===== src/rtl/uart_byte_rx.sv =====
// uart_byte_rx: 8N1 UART byte receiver, 16x oversampling, 3-sample majority vote per bit.
// Ports: clk (50 MHz), rst_n (async active-low), rs232_rx (serial in, idle high),
//        baud_set (0:9600 1:19200 2:38400 3:57600 4:115200 else 9600),
//        data_byte (last good byte), rx_done (1-cycle strobe), rx_state (frame in progress),
//        frame_err (1-cycle bad-stop strobe, only when UART_RX_FRAME_ERR_EN is defined).
module uart_byte_rx (
   input  logic       clk,
   input  logic       rst_n,
   input  logic       rs232_rx,
   input  logic [2:0] baud_set,
   output logic [7:0] data_byte,
   output logic       rx_done,
   output logic       rx_state,
   output logic       frame_err
);
   typedef enum logic {IDLE, RECV} state_t;
   state_t      state;
   logic        sync1, sync2, sync2_d;
   logic [15:0] div_cnt, term, term_sel;
   logic [7:0]  os_cnt, shreg;
   logic [1:0]  vote;
   logic [3:0]  slot, bit_idx;
   logic        os_tick, start_edge, bit_val;
   always_comb begin
      term_sel   = baud_set == 3'd1 ? 16'd162 :
                   baud_set == 3'd2 ? 16'd80  :
                   baud_set == 3'd3 ? 16'd53  :
                   baud_set == 3'd4 ? 16'd26  : 16'd324;
      start_edge = sync2_d & ~sync2;
      os_tick    = (state == RECV) && (div_cnt == term);
      slot       = os_cnt[3:0];
      bit_idx    = os_cnt[7:4];
      // third sample is the live one; the first two are already in vote
      bit_val    = ({1'b0, vote} + {2'b00, sync2}) >= 3'd2;
   end
`ifndef UART_RX_FRAME_ERR_EN
   assign frame_err = 1'b0;
`endif
   always_ff @(posedge clk or negedge rst_n) begin
      if (!rst_n) begin
         sync1     <= 1'b1;
         sync2     <= 1'b1;
         sync2_d   <= 1'b1;
         state     <= IDLE;
         div_cnt   <= '0;
         term      <= '0;
         os_cnt    <= '0;
         shreg     <= '0;
         vote      <= '0;
         data_byte <= '0;
         rx_done   <= 1'b0;
         rx_state  <= 1'b0;
`ifdef UART_RX_FRAME_ERR_EN
         frame_err <= 1'b0;
`endif
      end else begin
         sync1   <= rs232_rx;
         sync2   <= sync1;
         sync2_d <= sync2;
         rx_done <= 1'b0;
`ifdef UART_RX_FRAME_ERR_EN
         frame_err <= 1'b0;
`endif
         if (state == IDLE) begin
            if (start_edge) begin
               state    <= RECV;
               rx_state <= 1'b1;
               div_cnt  <= '0;
               os_cnt   <= '0;
               vote     <= '0;
               term     <= term_sel;
            end
         end else begin
            div_cnt <= os_tick ? 16'd0 : div_cnt + 16'd1;
            if (os_tick) begin
               os_cnt <= os_cnt + 8'd1;
               if (slot == 4'd7 || slot == 4'd8)
                  vote <= vote + {1'b0, sync2};
               if (slot == 4'd9) begin
                  vote <= '0;
                  if (bit_idx == 4'd0 && bit_val) begin
                     state    <= IDLE;
                     rx_state <= 1'b0;
                  end else if (bit_idx >= 4'd1 && bit_idx <= 4'd8) begin
                     shreg <= {bit_val, shreg[7:1]};
                  end else if (bit_idx == 4'd9) begin
                     // frame closes at mid-stop so a back-to-back start edge is caught
                     state    <= IDLE;
                     rx_state <= 1'b0;
`ifdef UART_RX_FRAME_ERR_EN
                     rx_done   <= bit_val;
                     frame_err <= ~bit_val;
                     if (bit_val) data_byte <= shreg;
`else
                     rx_done   <= 1'b1;
                     data_byte <= shreg;
`endif
                  end
               end
            end
         end
      end
   end
endmodule


===== config.mk =====
export PLATFORM = ihp-sg13g2
export DESIGN_NAME = uart_byte_rx
export DESIGN_NICKNAME = d
export VERILOG_FILES = /design/src/rtl/uart_byte_rx.sv
export SDC_FILE = /design/constraint.sdc
export NUM_CORES = 1
export LEC_CHECK = 0
export ABC_AREA = 1
export ABC_CLOCK_PERIOD_IN_PS = 2800
export BUFFER_PORTS_ARGS = -buffer_cell sg13g2_buf_2
export CORE_ASPECT_RATIO = 2
export CORE_UTILIZATION = 45
export DETAILED_ROUTE_END_ITERATION = 8
export PLACE_DENSITY = 0.6
export SLEW_MARGIN = 20
export SYNTH_ARGS = -nofsm -noshare
export SYNTH_HDL_FRONTEND = slang
export SYNTH_SLANG_ARGS = --single-unit

===== constraint.sdc =====
create_clock -name clk -period 2.8 [get_ports clk]
set_clock_uncertainty 0.15 [all_clocks]
set_input_delay 0.42 -clock clk [delete_from_list [all_inputs] [get_ports clk]]
set_output_delay 0.42 -clock clk [all_outputs]
set_load 0.03 [all_outputs]

==> flow_metrics.tcl, run 1 <==
set metrics [dict create \
    grtUsageTotal_pct 6.02 \
    violations "fanout limit" \
    die_h_um 183 \
    antenna_left 0 \
    syn-num-nets 318 \
    drtIter0Drc 87 \
    fillers 590 \
    avgSynthCellArea_um2 15.8 \
    dr.pass1.iters 4 \
    antenna_found_initial 0 \
    period_share_pct 61.0 \
    cap_violations 0 \
    total_power_mw 2.59 \
    drv_slew 0 \
    place_inst 335 \
    diodes 0 \
    syn2layout_area_growth_pct 19.9 \
    core.rowCount 38 \
    relSlewSlack_pct 86.8 \
    layout.nets 360 \
    clk_latency_ps 290 \
    crit_buf_inv 1 \
    io_pins 17 \
    crit_path_end_kind "flop" \
    cts-resized-gates 0 \
    pwr-share-seq_pct 48.3 \
    syn_inst 312 \
    cts_setup_buffers 0 \
    cts_buffers 17 \
    htree_levels 4 \
    switchingPower_uw 450 \
    ctsHoldBuffers 0 \
    cts_sinks 57 \
    wl_metal3_um 2680 \
    dieArea_mm2 0.0199 \
    tapCellCount 0 \
    final.setup.tns_ps 0 \
    worstPathArrival_ps 1710 \
    power_leakage_nw 325 \
    max-vdd-ir-drop_v 0.00425 \
    viasPerCell 5.87 \
    cts-root-buf "buf_8" \
    cp_top_family "simple AND/OR/NAND/NOR gates" \
    fin_ws_ps 1090 \
    final_cells 359 \
    whs_ps 41.9 \
    fmax_mhz 585 \
    intPower_mw 2.14 \
    wl_metal2_um 4820 \
    p_clk_share_pct 45.2 \
    netlist_area_mm2 0.00492 \
    drc_errors 0 \
    place.gp.congestion 0.464 \
    rsz0062_at_grt "no" \
    cp.required_ps 2810 \
    cp_cell_sequence "nand3_1, nor4_1, nand3_1, nand2_1, nand2_1, buf_1, o21ai_1" \
    wl_metal4_um 131 \
    cellPowerDensity_mw_per_mm2 439 \
    cp_max_fo 8 \
    cts.reportedPaths.clkPinSlew_ps 30 \
    grt_first_pass_wirelength_um 12700 \
    post-place-ws_ps 1060 \
    yosys_register_bits 57 \
    worstMarginPinSlew_ps 331 \
    cts_buffer_depth 2 \
    grt_max_degree 17 \
    final_common_cell "dfrbpq_1" \
    slowest_delay_ps 270 \
    synth_cell_type_count 24 \
    switching_share_pct 17.4 \
    synth_warnings 1 \
    min_path_type "reg2reg" \
    seq_area_frac_synth_pct 56.7 \
    wl_per_cell_um 21.3 \
    status "finished with violations" \
    port_buffers 15 \
    final_cell_mix "57 x dfrbpq_1, 56 x nand2_1, 51 x inv_1" \
    critPathKind "reg2reg" \
    pwr-share-comb_pct 6.4 \
    layout-drive-gt1-share_pct 10.6 \
    drv_fanout 1 \
    cts_tree "done" \
    timing.final.hold_violations 0 \
    drt-total-wl_um 7640 \
    setup_viol 0 \
    dpl.hpwl_um 5670 \
    initial_utilization_pct 46.7 \
    die_x_um 109 \
    core-area_mm2 0.0105 \
    fin_crit_ps 1710 \
    overflow 0 \
    highest_layer "Metal4" \
    slowest_stage "dfrbpq_1" \
    vias 2106 \
    startpoint_type "flop" \
    grt_pass1_vias 2084 \
]
worst reg2reg max path, stage by stage, from the launching register on:
cell,delay [ps]
dfrbpq_1,270
nand3_1,130
nor4_1,180
nand3_1,150
nand2_1,150
nand2_1,240
buf_1,190
o21ai_1,110
cells by family after synthesis:
group	count (synthesis)	share of synthesized area, %
flops	57	56.7
xor+xnor	14	4.13
compound gates	53	9.80
mux	1	0.368
simple gates	134	22.8
other cells	1	0.147
buf+inv	52	6.08
per-layer routing:
metal	GRT usage, %	up-vias
Metal5	0	-
Metal4	0	0
Metal3	7.29	20
Metal2	18.4	946
Metal1	-	1140
power by group through the flow:
stage	sequential (mW)	clock, mW	combinational [mW]
5_1_grt	1.26	1.23	0.188
6_report	1.25	1.17	0.167
3_5_place_dp	1.26	0	0.167
2_1_floorplan	1.25	0	0.126
4_1_cts	1.25	1.19	0.169
3_3_place_gp	1.26	0	0.167
synthesized netlist by cell type:
cell type	n	area, um^2
xnor2_1	9	131
nor4_1	1	10.9
nor2_2	1	10.9
nand4_1	4	43.5
nand2b_1	7	63.5
o21ai_1	38	345
buf_2	1	9.07
inv_1	44	240
nand3b_1	2	25.4
mux2_1	1	18.1
xor2_1	5	72.6
buf_1	7	50.8
nor3_1	10	90.7
nand2_2	1	10.9
a21oi_1	14	127
nand2_1	56	406
and2_1	2	18.1
nor3_2	4	65.3
tielo	1	7.26
nor2_1	23	167
dfrbpq_1	57	2790
a22oi_1	1	10.8
nand3_1	17	154
nor2b_1	6	54.4
stage by stage:
| stage | cell area (um^2) | util [%] |
|---|---|---|
| finish | 5900 | 56.0 |
| global placement | 5120 | 48.5 |
| floorplan | 4920 | - |
| global route | 5900 | 56.0 |
| detailed placement | 5120 | 48.5 |
| CTS | 5900 | 56.0 |
state kept, by name (all words and copies together) (netlist names):
| name | count |
|---|---|
| data_byte | 8 |
| div_cnt | 16 |
| os_cnt | 8 |
| rx_done | 1 |
| rx_state | 1 |
| shreg | 8 |
| state | 1 |
| sync1 | 1 |
| sync2 | 1 |
| sync2_d | 1 |
| term | 9 |
| vote | 2 |
path summary, 6_finish.rpt:
path	slack [ps]	end	from	cells past startpoint
setup / recovery	1090	os_cnt[7]	state	7
hold / removal	40	sync2	sync1	0
setup reg to reg	1090	os_cnt[7]	state	7
hold reg to reg	40	sync2	sync1	0
max in group asynchronous	1710	term[8]	rst_n	3
min in group asynchronous	220	div_cnt[4]	rst_n	1
layout make-up:
cell class / instances / area, um^2 / area share (%)
Clock inverter: 7 / 38.1 / 0.645
Inverter: 44 / 240 / 4.06
Sequential cell: 57 / 2790 / 47.3
Clock buffer: 17 / 749 / 12.7
Tie cell: 1 / 7.26 / 0.123
Timing Repair Buffer: 31 / 252 / 4.27
Multi-Input combinational cell: 202 / 1830 / 30.9
No activity file was read; power rests on OpenSTA's default activity.
==> run 2: changes to the inputs <==
--- a/config.mk
+++ b/config.mk
@@ -6,12 +6,12 @@
 export NUM_CORES = 1
 export LEC_CHECK = 0
 export ABC_AREA = 1
-export ABC_CLOCK_PERIOD_IN_PS = 2800
+export ABC_CLOCK_PERIOD_IN_PS = 1400
 export BUFFER_PORTS_ARGS = -buffer_cell sg13g2_buf_2
 export CORE_ASPECT_RATIO = 2
 export CORE_UTILIZATION = 45
 export DETAILED_ROUTE_END_ITERATION = 8
-export PLACE_DENSITY = 0.6
+export PLACE_DENSITY = 0.63
 export SLEW_MARGIN = 20
 export SYNTH_ARGS = -nofsm -noshare
 export SYNTH_HDL_FRONTEND = slang
==> constraint.sdc (replaced) <==
create_clock -name clk -period 1.4 [get_ports clk]
set_clock_uncertainty 0.15 [all_clocks]
set_input_delay 0.21 -clock clk [delete_from_list [all_inputs] [get_ports clk]]
set_output_delay 0.21 -clock clk [all_outputs]
set_load 0.03 [all_outputs]
==> flow_metrics.tcl, run 2 (synthesized netlist as in run 1, its figures left out) <==
set metrics [dict create \
    wl_metal2_um 5510 \
    cellPowerDensity_mw_per_mm2 820 \
    grt_pass1_vias 2167 \
    cts_buffers 17 \
    diodes 0 \
    r2r-start "term[1]" \
    max-vdd-ir-drop_v 0.00996 \
    layout-drive-gt1-share_pct 21.2 \
    slowest_stage "dfrbpq_2" \
    io_pins 17 \
    min_path_type "in2async" \
    tapCellCount 0 \
    dieArea_mm2 0.0199 \
    core-area_mm2 0.0105 \
    power_leakage_nw 295 \
    fmax_mhz 718 \
    drc_errors 0 \
    core.rowCount 38 \
    cp.required_ps 1420 \
    dr.pass1.iters 4 \
    viasPerCell 5.50 \
    cts_tree "done" \
    place.gp.congestion 0.463 \
    antenna_found_initial 0 \
    die_h_um 183 \
    wl_metal3_um 2840 \
    grt_max_degree 17 \
    cts.reportedPaths.clkPinSlew_ps 30 \
    cp_cell_sequence "xor2_1, nor4_2, nand3_1, buf_2, inv_4, nand2_2, buf_1, mux2_1" \
    layout.nets 408 \
    worstPathArrival_ps 1410 \
    fin_crit_ps 1390 \
    crit_path_start "term[1]" \
    crit_buf_inv 3 \
    largestRegisters "div_cnt: 16 flops, term: 9 flops" \
    relSlewSlack_pct 92.9 \
    drtIter0Drc 125 \
    whs_ps 23.6 \
    wl_per_cell_um 20.6 \
    multi_input_area_mm2 0.00190 \
    slowest_delay_ps 200 \
    fillers 548 \
    drv_slew 0 \
    critPathKind "reg2reg" \
    wl_metal4_um 188 \
    initial_utilization_pct 46.7 \
    port_buffers 15 \
    post-place-ws_ps -103 \
    htree_levels 4 \
    regMostFlops "div_cnt" \
    vias 2284 \
    grt_first_pass_wirelength_um 13600 \
    regArea_mm2 0.00281 \
    cts-root-buf "buf_8" \
    timing.final.hold_violations 0 \
    cp_top_family "simple AND/OR/NAND/NOR gates" \
    die_x_um 109 \
    highest_layer "Metal4" \
    cap_violations 0 \
    violations "fanout limit" \
    crit_path_end_kind "flop" \
    final_cell_mix "49 x nand2_1, 49 x dfrbpq_1, 47 x buf_1" \
    drv_fanout 1 \
    dpl.hpwl_um 6180 \
    period_share_pct 99.5 \
    cts_sinks 57 \
    syn2layout_area_growth_pct 33.5 \
    cts_buffer_depth 2 \
    grtUsageTotal_pct 6.32 \
    status "finished with violations" \
    rsz0062_at_grt "yes" \
    setup_viol 0 \
    drt-total-wl_um 8530 \
    overflow 0 \
    fin_ws_ps 7.51 \
    worstMarginPinSlew_ps 178 \
    cp_max_fo 5 \
    startpoint_type "flop" \
    total_power_mw 5.39 \
    largest_register_ffs 16 \
    antenna_left 0 \
    clk_latency_ps 290 \
]
[run 2: worst paths after layout]
kind	endpoint	slack (ps)	cells after the start
setup / recovery	data_byte[0]	8	8
hold reg to reg	sync2	40	0
hold / removal	os_cnt[4]	20	1
setup reg to reg	data_byte[0]	8	8
max in group asynchronous	term[2]	730	3
min in group clk	term[0]	40	4
[run 2: timing repair]
item | 4_1_cts | 5_1_grt
gates resized for setup | 14 | 30
hold buffers | 3 | 0
setup endpoints to repair | 37 | 40
pin swaps | 5 | 8
endpoints found under the hold margin | 2 | 0
setup buffers | 1 | 10
[run 2: where the power goes]
group | total, mW | switching, mW | internal (mW)
Combinational | 0.462 | 0.231 | 0.230
Clock | 2.42 | 0.636 | 1.78
Sequential | 2.51 | 0.0981 | 2.41
Total | 5.39 | 0.966 | 4.42
[run 2: final cells by class]
cell class	count	share of cell area, %
inverters	44	3.89
clock buffers	25	12.3
flip-flops and latches	57	42.7
repair buffers	79	11.6
multi-input cells	202	28.8
tie cells	1	0.110
clock inverters	7	0.580
[run 2: stage by stage]
step           instance area [um^2]  TNS [ps]  util, %  instances
4_1_cts                        6400    -0.992     60.7        405
3_3_place_gp                   5430     -1730     51.5        369
3_5_place_dp                   5430     -1460     51.5        369
2_1_floorplan                  4930         0        -        312
6_report                       6570         0     62.3        415
5_1_grt                        6570     -1710     62.3        415
[run 2: worst reg2reg max path, stage delays in order, from the launching register on]
cell and delay (ps):
dfrbpq_2 200, xor2_1 140, nor4_2 180, nand3_1 140
buf_2 120, inv_4 40, nand2_2 90, buf_1 100
mux2_1 130
[run 2: metal layers]
metal	global-route usage [%]	vias up
Metal1	-	1242
Metal2	19.0	1006
Metal3	7.87	36
Metal4	0	0
Metal5	0	-
==> run 3: changes to the inputs <==
--- a/config.mk
+++ b/config.mk
@@ -9,9 +9,9 @@
 export ABC_CLOCK_PERIOD_IN_PS = 1400
 export BUFFER_PORTS_ARGS = -buffer_cell sg13g2_buf_2
 export CORE_ASPECT_RATIO = 2
-export CORE_UTILIZATION = 45
+export CORE_UTILIZATION = 50
 export DETAILED_ROUTE_END_ITERATION = 8
-export PLACE_DENSITY = 0.63
+export PLACE_DENSITY = 0.71
 export SLEW_MARGIN = 20
 export SYNTH_ARGS = -nofsm -noshare
 export SYNTH_HDL_FRONTEND = slang
==> flow_metrics.tcl, run 3 (synthesized netlist as in run 1, its figures left out) <==
set metrics [dict create \
    port_buffers 15 \
    drv_fanout 1 \
    period_share_pct 101 \
    grt_first_pass_wirelength_um 13300 \
    grtUsageTotal_pct 6.72 \
    cts_buffer_depth 2 \
    setup_viol 3 \
    cts.reportedPaths.clkPinSlew_ps 30 \
    hold_path_end "sync2" \
    layout-drive-gt1-share_pct 18.7 \
    antenna_found_initial 0 \
    final_common_cell "dfrbpq_1" \
    worstPathArrival_ps 1470 \
    cts_buffers 17 \
    regMostFlops "div_cnt" \
    viasPerCell 5.58 \
    postLayoutCoreUtil_pct 64.6 \
    pwr-share-seq_pct 56.6 \
    status "finished with violations" \
    whs_ps 46.0 \
    slowest_delay_ps 200 \
    critical_path.most_common_cell "nand3_1" \
    initial_utilization_pct 52.0 \
    cts_sinks 57 \
    cts_tree "done" \
    dieArea_mm2 0.0184 \
    grt_pass1_vias 2168 \
    rr_worst_depth 9 \
    power_leakage_nw 246 \
    htree_levels 4 \
    cp_max_fo 8 \
    dpl.hpwl_um 6120 \
    cellPowerDensity_mw_per_mm2 716 \
    final.setup.tns_ps -9.30 \
    drtIter0Drc 114 \
    fmax_mhz 710 \
    crit_buf_inv 3 \
    place_inst 357 \
    cap_violations 0 \
    slowest_stage "dfrbpq_2" \
    min_from "sync1" \
    final_cell_mix "51 x dfrbpq_1, 48 x nand2_1, 47 x inv_1" \
    timing.rr.end "data_byte[0]" \
    layout.nets 400 \
    pwr-share-comb_pct 10.3 \
    clk_latency_ps 330 \
    cp_cell_sequence "nor2_2, nand3_1, nor4_2, nand3_1, buf_1, inv_2, nand2_2, buf_8, mux2_1" \
    path_depth 9 \
    syn2layout_area_growth_pct 24.2 \
    core.rowCount 36 \
    largestRegisters "div_cnt: 16 flops, term: 9 flops" \
    antenna_left 0 \
    relSlewSlack_pct 90.7 \
    switching_share_pct 18.6 \
    worstMarginPinSlew_ps 234 \
    drt-total-wl_um 8280 \
    startpoint_type "flop" \
    tapCellCount 0 \
    wl_per_cell_um 20.3 \
    fin_crit_ps 1410 \
    fin_ws_ps -8.08 \
    place.gp.congestion 0.453 \
    vias 2272 \
    drc_errors 0 \
    dr.pass1.iters 4 \
    r2r-start "div_cnt[13]" \
    grt_max_degree 17 \
    die_h_um 175 \
    overflow 0 \
    violations "fanout limit, setup timing" \
    crit_path_end_kind "flop" \
    post-place-ws_ps -13.0 \
    die_x_um 105 \
    min_path_cells 0 \
    timing.final.hold_violations 0 \
    io_pins 17 \
    largest_register_ffs 16 \
    reg2reg_slack_ps -8 \
    max-vdd-ir-drop_v 0.00767 \
    p_clk_share_pct 33.1 \
    critPathKind "reg2reg" \
    core-area_mm2 0.00947 \
    cts-root-buf "buf_4" \
    drv_slew 0 \
    switchingPower_uw 816 \
    rsz0062_at_grt "yes" \
    cp_top_family "simple AND/OR/NAND/NOR gates" \
    intPower_mw 3.57 \
    final_cells 407 \
    min_path_type "reg2reg" \
    cp.required_ps 1460 \
    diodes 0 \
]
==> run 3: worst reg2reg max path, delay by kind of cell (launching register included) <==
kind | cells | stage delay [ps]
flops | 1 | 200
simple gates | 5 | 560
mux | 1 | 130
buf+inv | 3 | 260
==> run 3: repair_timing <==
| action | in CTS | in global routing |
|---|---|---|
| hold endpoints to repair | 6 | 0 |
| setup buffers | 0 | 13 |
| endpoints found under the setup margin | 9 | 39 |
| cloned | 0 | 0 |
| resized for setup | 2 | 32 |
| hold buffers | 5 | 0 |
| pin swaps | 1 | 6 |
==> run 3: power groups by stage <==
stage               clock [mW]  sequential [mW]  combinational (mW)
global route              1.56             2.50               0.497
finish                    1.45             2.48               0.450
detailed placement           0             2.50               0.387
CTS                       1.47             2.48               0.403
global placement             0             2.50               0.378
floorplan                    0             2.50               0.253
==> run 3: layout make-up <==
| cell class | instances | area (um^2) |
|---|---|---|
| clock buffer | 25 | 450 |
| tie | 1 | 7.26 |
| fill | 483 | 3350 |
| clock inverter | 7 | 38.1 |
| timing repair buffer | 71 | 697 |
| multi-input combinational | 202 | 1880 |
| sequential | 57 | 2800 |
| inverter | 44 | 247 |
==> run 3: through the flow <==
step / instance area, um^2 / power (mW)
CTS: 5900 / 4.36
detailed placement: 5320 / 2.89
finish: 6120 / 4.38
floorplan: 4930 / 2.75
global placement: 5320 / 2.88
global route: 6120 / 4.55
==> run 3: how the worst max path moves through the flow <==
stage / from / endpoint / slack (ps)
3_3_place_gp: div_cnt[14] / shreg[3] / -10
4_1_cts: div_cnt[2] / div_cnt[9] / 0.3
2_1_floorplan: div_cnt[2] / div_cnt[14] / 10
6_report: div_cnt[13] / data_byte[0] / -8
5_1_grt: div_cnt[13] / shreg[7] / -110
3_5_place_dp: div_cnt[10] / shreg[4] / -10
==> run 3: metal layers <==
metal / global-route usage, % / part of all wire [%] / routed length [um]
Metal4: 0 / 2.6 / 218
Metal2: 19.8 / 63 / 5250
Metal3: 8.40 / 34 / 2820
Metal5: 0 / 0 / 0
